### src/rtl/dcache_refill_ctl.sv
// dcache_refill_ctl
//   Memory-side miss handler for the set-associative data cache. A miss,
//   optionally with a dirty victim, is accepted in IDLE. The victim line is
//   written back as BEATS single-beat writes. The missing line is then read
//   as one burst request, its beats are assembled into a LINE_W line, and the
//   line is returned with a one-cycle response pulse. The pipeline is stalled
//   from the first memory request until the last read beat has arrived.
//
// Ports
//   clk, rst              clock; asynchronous active-low reset
//   i_cache_miss          miss request, sampled only in IDLE
//   i_miss_addr           byte address of the missing line
//   i_evict               victim must be written back (sampled with the miss)
//   i_evict_addr/_data    victim line byte address and data
//   o_memory_line         assembled refill line
//   o_memory_response     one-cycle pulse: o_memory_line is valid
//   o_stall               hold the pipeline
//   o_mem_req/_we/_addr   memory request: valid, write(1)/read(0), byte addr
//   o_mem_wdata           write beat data
//   i_mem_gnt             request accepted when o_mem_req & i_mem_gnt
//   i_mem_rvalid/_rdata   read beat valid and data
module dcache_refill_ctl #(
  parameter int ADDR_W   = 32,
  parameter int LINE_W   = 512,
  parameter int BUS_W    = 32,
  parameter int OFFSET_W = 6
) (
  input  logic              clk,
  input  logic              rst,
  input  logic              i_cache_miss,
  input  logic [ADDR_W-1:0] i_miss_addr,
  input  logic              i_evict,
  input  logic [ADDR_W-1:0] i_evict_addr,
  input  logic [LINE_W-1:0] i_evict_data,
  output logic [LINE_W-1:0] o_memory_line,
  output logic              o_memory_response,
  output logic              o_stall,
  output logic              o_mem_req,
  output logic              o_mem_we,
  output logic [ADDR_W-1:0] o_mem_addr,
  output logic [BUS_W-1:0]  o_mem_wdata,
  input  logic              i_mem_gnt,
  input  logic              i_mem_rvalid,
  input  logic [BUS_W-1:0]  i_mem_rdata
);

  localparam int BEATS = LINE_W / BUS_W;
  localparam int CNT_W = (BEATS > 1) ? $clog2(BEATS) : 1;
  localparam logic [CNT_W-1:0]  LAST_BEAT  = CNT_W'(BEATS - 1);
  localparam logic [ADDR_W-1:0] BEAT_BYTES = ADDR_W'(BUS_W / 8);
  // Clears the line byte-offset bits of an address.
  localparam logic [ADDR_W-1:0] BASE_MASK  = ~((ADDR_W'(1) << OFFSET_W) - ADDR_W'(1));

  localparam logic [2:0] S_IDLE    = 3'd0;
  localparam logic [2:0] S_WB      = 3'd1;
  localparam logic [2:0] S_RD_REQ  = 3'd2;
  localparam logic [2:0] S_RD_DATA = 3'd3;
  localparam logic [2:0] S_RESP    = 3'd4;

  logic [2:0]        r_state;
  logic [CNT_W-1:0]  r_cnt;
  logic              r_resp;
  logic [LINE_W-1:0] r_line;
  logic [ADDR_W-1:0] r_miss_base;
  logic [ADDR_W-1:0] r_evict_base;
  logic [LINE_W-1:0] r_evict_data;
  logic [BUS_W-1:0]  w_wb_word;

  // Control state and the returned line; the line is cleared on reset.
  always_ff @(posedge clk or negedge rst) begin
    if (!rst) begin
      r_state <= S_IDLE;
      r_cnt   <= '0;
      r_resp  <= 1'b0;
      r_line  <= '0;
    end else begin
      r_resp <= 1'b0;
      case (r_state)
        S_IDLE: begin
          if (i_cache_miss) begin
            r_state <= i_evict ? S_WB : S_RD_REQ;
          end
        end
        S_WB: begin
          if (i_mem_gnt) begin
            if (r_cnt == LAST_BEAT) begin
              r_cnt   <= '0;
              r_state <= S_RD_REQ;
            end else begin
              r_cnt <= r_cnt + 1'b1;
            end
          end
        end
        S_RD_REQ: begin
          if (i_mem_gnt) begin
            r_state <= S_RD_DATA;
          end
        end
        S_RD_DATA: begin
          if (i_mem_rvalid) begin
            for (int b = 0; b < BEATS; b++) begin
              if (r_cnt == CNT_W'(b)) begin
                r_line[b*BUS_W +: BUS_W] <= i_mem_rdata;
              end
            end
            if (r_cnt == LAST_BEAT) begin
              r_cnt   <= '0;
              r_state <= S_RESP;
              r_resp  <= 1'b1;
            end else begin
              r_cnt <= r_cnt + 1'b1;
            end
          end
        end
        S_RESP: begin
          r_state <= S_IDLE;
        end
        default: begin
          r_state <= S_IDLE;
        end
      endcase
    end
  end

  // Miss context captured once per transaction; needs no reset because it is
  // only observed while a transaction it belongs to is in flight.
  always_ff @(posedge clk) begin
    if (r_state == S_IDLE && i_cache_miss) begin
      r_miss_base  <= i_miss_addr & BASE_MASK;
      r_evict_base <= i_evict_addr & BASE_MASK;
      r_evict_data <= i_evict_data;
    end
  end

  // Current write-back beat selected from the captured victim line.
  always_comb begin
    w_wb_word = '0;
    for (int b = 0; b < BEATS; b++) begin
      if (r_cnt == CNT_W'(b)) begin
        w_wb_word = r_evict_data[b*BUS_W +: BUS_W];
      end
    end
  end

  // Request outputs decode from registered state; address and data are
  // forced to zero whenever no request is presented.
  always_comb begin
    o_mem_req   = 1'b0;
    o_mem_we    = 1'b0;
    o_mem_addr  = '0;
    o_mem_wdata = '0;
    case (r_state)
      S_WB: begin
        o_mem_req   = 1'b1;
        o_mem_we    = 1'b1;
        o_mem_addr  = r_evict_base + ADDR_W'(r_cnt) * BEAT_BYTES;
        o_mem_wdata = w_wb_word;
      end
      S_RD_REQ: begin
        o_mem_req  = 1'b1;
        o_mem_addr = r_miss_base;
      end
      default: begin
      end
    endcase
  end

  assign o_stall           = (r_state == S_WB) || (r_state == S_RD_REQ) ||
                             (r_state == S_RD_DATA);
  assign o_memory_response = r_resp;
  assign o_memory_line     = r_line;

endmodule

### config.mk
export PLATFORM = asap7
export DESIGN_NAME = dcache_refill_ctl
export DESIGN_NICKNAME = d
export VERILOG_FILES = /design/src/rtl/dcache_refill_ctl.sv
export SDC_FILE = /design/constraint.sdc
export NUM_CORES = 1
export LEC_CHECK = 0
export BUFFER_PORTS_ARGS = -buffer_cell BUFx4_ASAP7_75t_R
export CAP_MARGIN = 10
export CORE_UTILIZATION = 35
export CORNER = TC
export DETAILED_ROUTE_END_ITERATION = 8
export GPL_TIMING_DRIVEN = 0
export SETUP_SLACK_MARGIN = 50.0
export SLEW_MARGIN = 10
export SYNTH_ARGS = -nofsm -noshare
export SYNTH_HDL_FRONTEND = slang
export SYNTH_SLANG_ARGS = --single-unit
### constraint.sdc
# times in ps, capacitances in fF
create_clock -name clk -period 485 [get_ports clk]
set_input_delay 97 -clock clk [delete_from_list [all_inputs] [get_ports clk]]
set_output_delay 97 -clock clk [all_outputs]
set_load 5 [all_outputs]
==> results of run 1 <==
==> layout by cell type, fill, tap and decap left out, types with 120 or more instances in the layout <==
cell,count
DFFASRHQNx1,520
OA21x2,223
NAND2x1,136
BUFx4,1121
BUFx2,192
DFFHQNx1,564
AO21x1,1030
INVx1,574
TIEHIx1,520
BUFx3,120
NOR2x1,954
==> final cells by class <==
cell class	count	area [um^2]
plain buffers	369	34.8
flip-flops and latches	1084	362
well taps	408	11.9
inverters	581	25.7
fillers	9893	1060
clock inverters	19	2.97
repair buffers	1229	131
tie cells	522	22.8
multi-input cells	2769	269
clock buffers	88	29.9
==> worst paths after layout <==
kind | end | cells after the start | from | slack, ps
max | o_mem_wdata[4] | 9 | r_cnt[0] | -70
min | o_memory_line[178] | 2 | rst | 13
max reg2reg | o_memory_line[183] | 10 | r_state[1] | 82
min reg2reg | o_memory_line[290] | 2 | o_memory_line[290] | 70
max in group asynchronous | o_memory_line[326] | 4 | rst | 164
min in group clk | r_evict_data[163] | 2 | i_evict_data[163] | 19
==> what timing repair did <==
item,in CTS,in global routing
endpoints found under the setup margin,64,63
pin swaps,56,7
resized for setup,263,22
setup buffers,29,6
endpoints found under the hold margin,0,0
gates cloned,9,0
==> cells in the mapped netlist, types with 27 or more instances <==
library cell,instances
DFFHQNx1,564
NOR2x1,955
OA211x2,67
AO21x1,1030
INVx1,579
DFFASRHQNx1,520
BUFx2,227
NAND2x1,141
AOI221x1,27
OA22x2,82
BUFx3,79
BUFx6f,41
OAI22x1,78
OA21x2,223
==> stage by stage <==
| step | total power (uW) | cell area, um^2 | hold slack (ps) | setup slack (ps) |
|---|---|---|---|---|
| floorplan | 11000 | 710 | 67.9 | 90.2 |
| global placement | 13400 | 842 | 70.5 | -185 |
| detailed placement | 13400 | 844 | 70.1 | 17.4 |
| CTS | 15900 | 887 | 6.01 | -77.8 |
| global route | 16400 | 889 | 11.9 | -80.0 |
| finish | 16000 | 889 | 13.0 | -69.8 |
==> worst register-to-register path: cells and delay by family, from the launching register on <==
kind	cells	stage delay, ps
compound gates	1	23
buf+inv	6	187
flops	1	61
simple gates	3	108
==> registers in the layout (all words and copies together), names as in the netlist <==
| signal | flops |
|---|---|
| r_cnt | 4 |
| o_memory_line | 512 |
| r_miss_base | 26 |
| r_evict_base | 26 |
| r_evict_data | 512 |
| o_memory_response | 1 |
| r_state | 3 |
==> where the power goes <==
| part | internal, uW | leakage (uW) | switching (uW) |
|---|---|---|---|
| Clock | 1390 | 0.0503 | 991 |
| Sequential | 4890 | 0.229 | 1010 |
| Combinational | 3670 | 0.472 | 4010 |
==> logic make-up (layout without fill, tap and decap cells) <==
group	Yosys count	in the layout	synth area share, %
other	2	522	0.0127
AOI/OAI and AO/OA	1587	1587	23.8
DFF	1084	1084	52.6
and+or+nand+nor	1179	1179	15.1
buffers and inverters	950	2286	8.37
xor gates and xnor gates	3	3	0.0700
==> routing by layer <==
layer	wire, um	vias up	share of wire (%)	global-route usage, %
M1	-	18600	-	-
M2	9010	30300	34	30.5
M3	12400	4469	47	28.5
M4	3800	835	14	7.08
M5	1300	8	4.9	4.01
M6	12	6	0.045	0.0627
M7	0	-	0	0
==> results.md, run 1 <==
- Status: finished, violations left
- Failing checks: setup timing
- Top cells by area, synth: DFFASRHQNx1 (29%), DFFHQNx1 (24%), AO21x1 (13%)
- GRT Resource Usage Total: 14.3%
- CP top delay family: compound AO/OA/AOI/OAI gates
- DR vias: 54.2k
- Ys async rst share: 48.0%
- CP max stage cell: DFFASRHQNx1
- Hold Path Class: in2async
- Site Rows: 163
- CTS H-tree depth: 2
- IO Pins: 1,194
- Die area: 2140 um^2
- Relative slew slack: 2.96%
- Least-Margin Pin Slew: 311 ps
- CTS clk-pin slew, worst paths: 16 ps
- Initial core utilization: 35.3%
- Max Cap Viol: 0
- Fmax: 1800 MHz
- Chip Width: 46.3 um
- Tmin final: 555 ps
- Grt ovf: 0
- Routed Wire Length: 26.5 mm
- Core ar.: 1950 um^2
- Layout Nets: 7,229
- Initial DRC count: 1,134
- Routed len/inst: 3.75 um
- Hold Vio Cnt, Final: 0
- Worst Path Arrival: 458 ps
- Netlist cell types: 41
- PwrDens: 18,000 nW/um^2
- Fin cells: 7,069
- Layout Skew: 11.2 ps
- CP endpoint kind: primary output
- Syn_area_per_cell: 0.143 um^2
- RSZ-0062 raised after global routing: yes
- Highest cell delay on the worst timing path: 67 ps
- I/O Buffers: 1,179
- Final Util: 45.6%
- Setup TNS: -1930 ps
- Clock sink count: 1,084
- Crit-path max FO: 10
- Vias in the first global route: 46.3k
- Crit Path Category: reg2out
- Pins Over Slew Limit: 0
- Yosys top cell by area: DFFASRHQNx1
- Area Growth Syn to Fin: 29.4%
- Largest net degree at the start of global routing: 122
- CTS tree: built
- Clock Tree Buf Depth: 3
- Mapped Cells: 4,805
- CP Cell Sequence: BUFx3, INVx2, OR4x2, BUFx4f, OA21x2, OA211x2, AO31x2, AOI221x1, BUFx6f
- Post-cts hold buffer count: 0
- Top-area cell type share of the netlist area: 28.7%
- Setup-failing EPs final: 32
- Clk root buf: BUFx16f
- Maximum vdd drop: 7.34 mV
- Data required, critical path: 388 ps
- First-pass GRT wire length: 35.4 mm
- Sequential element share of the synthesized area: 52.6%
- Post-detail-place hpwl: 21.5 mm
- Mapped Area: 687 um^2
- DP Cell Count: 6,917
- First-pass DRT Iterations: 5
- Leakage power: 0.751 uW
- Worst path bufs/invs: 4
- Clock Latency Late Sink: 102 ps
- Layout cell share with drive strength beyond 1: 32.6%
- Routability cong.: 0.621
- Routed Antenna Nets: 0
- Yosys warnings: 1
- Antenna cell count: 0
- Via density per instance: 7.67
- Worst Slack Setup Final: -69.8 ps
- Final Cycle Share: 114%
- Top FF cell, synth: DFFHQNx1
- CTS Buf Count: 59
- Die height: 46.3 um
- Synthesized flop and latch total: 1,084
- Drc violations: 0
- CP Launch Type: flop
(Power assumes the default switching activity.)
==> run 2: changes to the inputs <==
CTS_BUF_LIST = BUFx8_ASAP7_75t_R   (was default)
SETUP_SLACK_MARGIN = 2.0   (was 50.0)
==> run 2 against run 1 <==
The run still ends with setup timing unresolved. First-iteration DRC count rose by 6.3%. Largest cell class unchanged. Critical path depth shrank 1. Clock skew shrank 1.5 ps. Clock power decreased by 8.8%. Sequential power hardly changed. Via count is 1.6% higher. Total power shrank 1.6%.
==> results.md, run 2 (same netlist as run 1, synthesis figures left out) <==
- GRT Resource Usage Total: 14.4% (+0.13 points)
- M3 wire len: 12.4 mm (-0.53%)
- IO Pins: 1,194 (unchanged)
- Grt ovf: 0 (unchanged)
- CTS tree: built
- RR Endpoint: o_memory_line[120]
- R2r worst-path depth: 8 (-2)
- Setup-failing EPs final: 32 (unchanged)
- Crit-path max FO: 7 (-3)
- Layout Skew: 9.75 ps (-1.50 ps)
- Fmax: 1770 MHz (-2.0%)
- Flop-to-flop setup slack: 92 ps (+9 ps)
- M4 wire length: 3.88 mm (+2.2%)
- Initial DRC count: 1,206 (+6.3%)
- Data required, critical path: 388 ps (about the same)
- RSZ-0062 raised after global routing: yes
- Critical hold path startpoint: i_evict_data[359]
- Status: finished, violations left
- Routed Antenna Nets: 0 (unchanged)
- Clock Tree Buf Depth: 3 (unchanged)
- CP endpoint kind: primary output
- Largest net degree at the start of global routing: 122 (unchanged)
- Clock Latency Late Sink: 113 ps (+11 ps)
- Die height: 46.3 um (unchanged)
- Layout cell share with drive strength beyond 1: 33.5% (+0.87 points)
- Routed len/inst: 3.69 um (-1.8%)
- Worst Slack Setup Final: -81.1 ps (-11.4 ps)
- Final Cycle Share: 117% (+2.3 points)
- Worst path bufs/invs: 3 (-1)
- Highest cell delay on the worst timing path: 79 ps (+13 ps)
- Core ar.: 1950 um^2 (unchanged)
- Routability cong.: 0.621 (unchanged)
- First-pass DRT Iterations: 6 (+1)
- Pins Over Slew Limit: 0 (unchanged)
- Hold Slack: 11.7 ps (-1.30 ps)
- DR vias: 55.1k (+1.6%)
- CP max stage cell: DFFASRHQNx1
- CP top delay family: compound AO/OA/AOI/OAI gates
- Relative slew slack: 19.3% (+16 points)
- CP Launch Type: flop
- Chip Width: 46.3 um (unchanged)
- Wl on M2: 8.99 mm (-0.18%)
- Leakage power: 0.740 uW (-1.5%)
- Tmin final: 566 ps (+11.4 ps)
- PwrDens: 17,700 nW/um^2 (-1.6%)
- Worst Path Arrival: 469 ps (+11 ps)
- Worst Hold Path EP: r_evict_data[359]
- Hold Vio Cnt, Final: 0 (unchanged)
- Max Cap Viol: 0 (unchanged)
- Hold Path Class: in2reg
- Die area: 2140 um^2 (unchanged)
- Top Layer Used: M7
- CTS clk-pin slew, worst paths: 15 ps (about the same)
- Reg-to-Reg Start: r_cnt[0]
- Via density per instance: 7.62 (-0.73%)
- Clk root buf: BUFx8
- CTS Buf Count: 137 (+130%)
- Crit Path Category: reg2out
- Clock sink count: 1,084 (unchanged)
- Overall power: 15,700 uW (-1.6%)
- First-pass GRT wire length: 35.7 mm (+0.59%)
- Most common library cell in the layout ignoring fill and taps: BUFx4
- Layout Nets: 7,350 (+1.7%)
- Maximum vdd drop: 7.36 mV (+0.23%)
- Routed Wire Length: 26.7 mm (+0.53%)
- Site Rows: 163 (unchanged)
- I/O Buffers: 1,179 (unchanged)
- Vias in the first global route: 47.3k (+2.1%)
- CP Cell Sequence: INVx2, OR4x2, BUFx6f, OA21x2, OA211x2, AO31x2, AOI221x1, BUFx4f
- Least-Margin Pin Slew: 258 ps (-52.2 ps)
- Drc violations: 0 (unchanged)
- Post-detail-place hpwl: 21.5 mm (unchanged)
- Antenna cell count: 0 (unchanged)
- Initial core utilization: 35.3% (unchanged)
- WHS Path Cells: 2
- Failing checks: setup timing
- CTS H-tree depth: 4 (+2)
- Commonest cells after routing, fill and taps aside: BUFx4 (1,138), AO21x1 (1,030), NOR2x1 (953)
- Area Growth Syn to Fin: 29.5% (about the same)
## run 2: cell count changes in the layout (fill, tap and decap cells not counted), moves of 7 or more
cell / delta
BUFx4: +17
BUFx6f: -20
INVx1: +53
BUFx24: -56
BUFx8: +160
BUFx3: -11
BUFx10: -7
BUFx2: +45
BUFx12f: -7
BUFx4f: +10
## run 2: metrics by stage
stage	worst slack, ps	instance area (um^2)	util (%)	instances	TNS (ps)
2_1_floorplan	90.2	710	-	5325	0
3_3_place_gp	-185	842	43.2	6912	-60165
3_5_place_dp	17.4	844	43.3	6917	0
4_1_cts	-88.7	885	45.4	7213	-2590
5_1_grt	-96.5	890	45.7	7237	-2799
6_report	-81.1	890	45.7	7237	-2258
## run 2: cell type report
| cell class | count | area, um^2 |
|---|---|---|
| multi-input cells | 2769 | 269 |
| repair buffers | 1272 | 132 |
| clock buffers | 167 | 29.2 |
| fillers | 9952 | 1060 |
| tie cells | 522 | 22.8 |
| inverters | 581 | 25.6 |
| clock inverters | 65 | 3.28 |
| flip-flops and latches | 1084 | 362 |
| well taps | 408 | 11.9 |
| plain buffers | 369 | 34.8 |
## run 2: repair_timing
action,CTS,global route
endpoints found under the hold margin,54,1
hold buffers,46,1
endpoints found under the setup margin,64,63
resized for setup,130,79
gates cloned,4,5
setup buffers,14,17
pin swaps,17,37
## run 2: per-layer routing
layer  track usage [%]  up-vias
M5                4.61       18
M2                30.6    30700
M3                28.3     4537
M7              0.0897        -
M1                   -    18900
M4                7.43      928
M6              0.0627       10
## run 2: how the worst max path moves through the flow
| stage | startpoint | end | slack, ps | depth (start not counted) |
|---|---|---|---|---|
| floorplan | r_cnt[1] | o_mem_wdata[24] | 90 | 7 |
| finish | r_cnt[0] | o_mem_wdata[4] | -81 | 8 |
| global route | r_cnt[0] | o_mem_wdata[4] | -97 | 8 |
| CTS | r_cnt[2] | o_mem_wdata[4] | -89 | 9 |
| global placement | rst | o_memory_line[474] | -185 | 1 |
| detailed placement | r_cnt[1] | o_mem_wdata[28] | 17 | 9 |
## run 2: where the power goes
group	switching (uW)	total, uW	internal [uW]
clock	988	2170	1190
combinational	4000	7620	3630
sequential	1010	5920	4900
total	6000	15700	9720
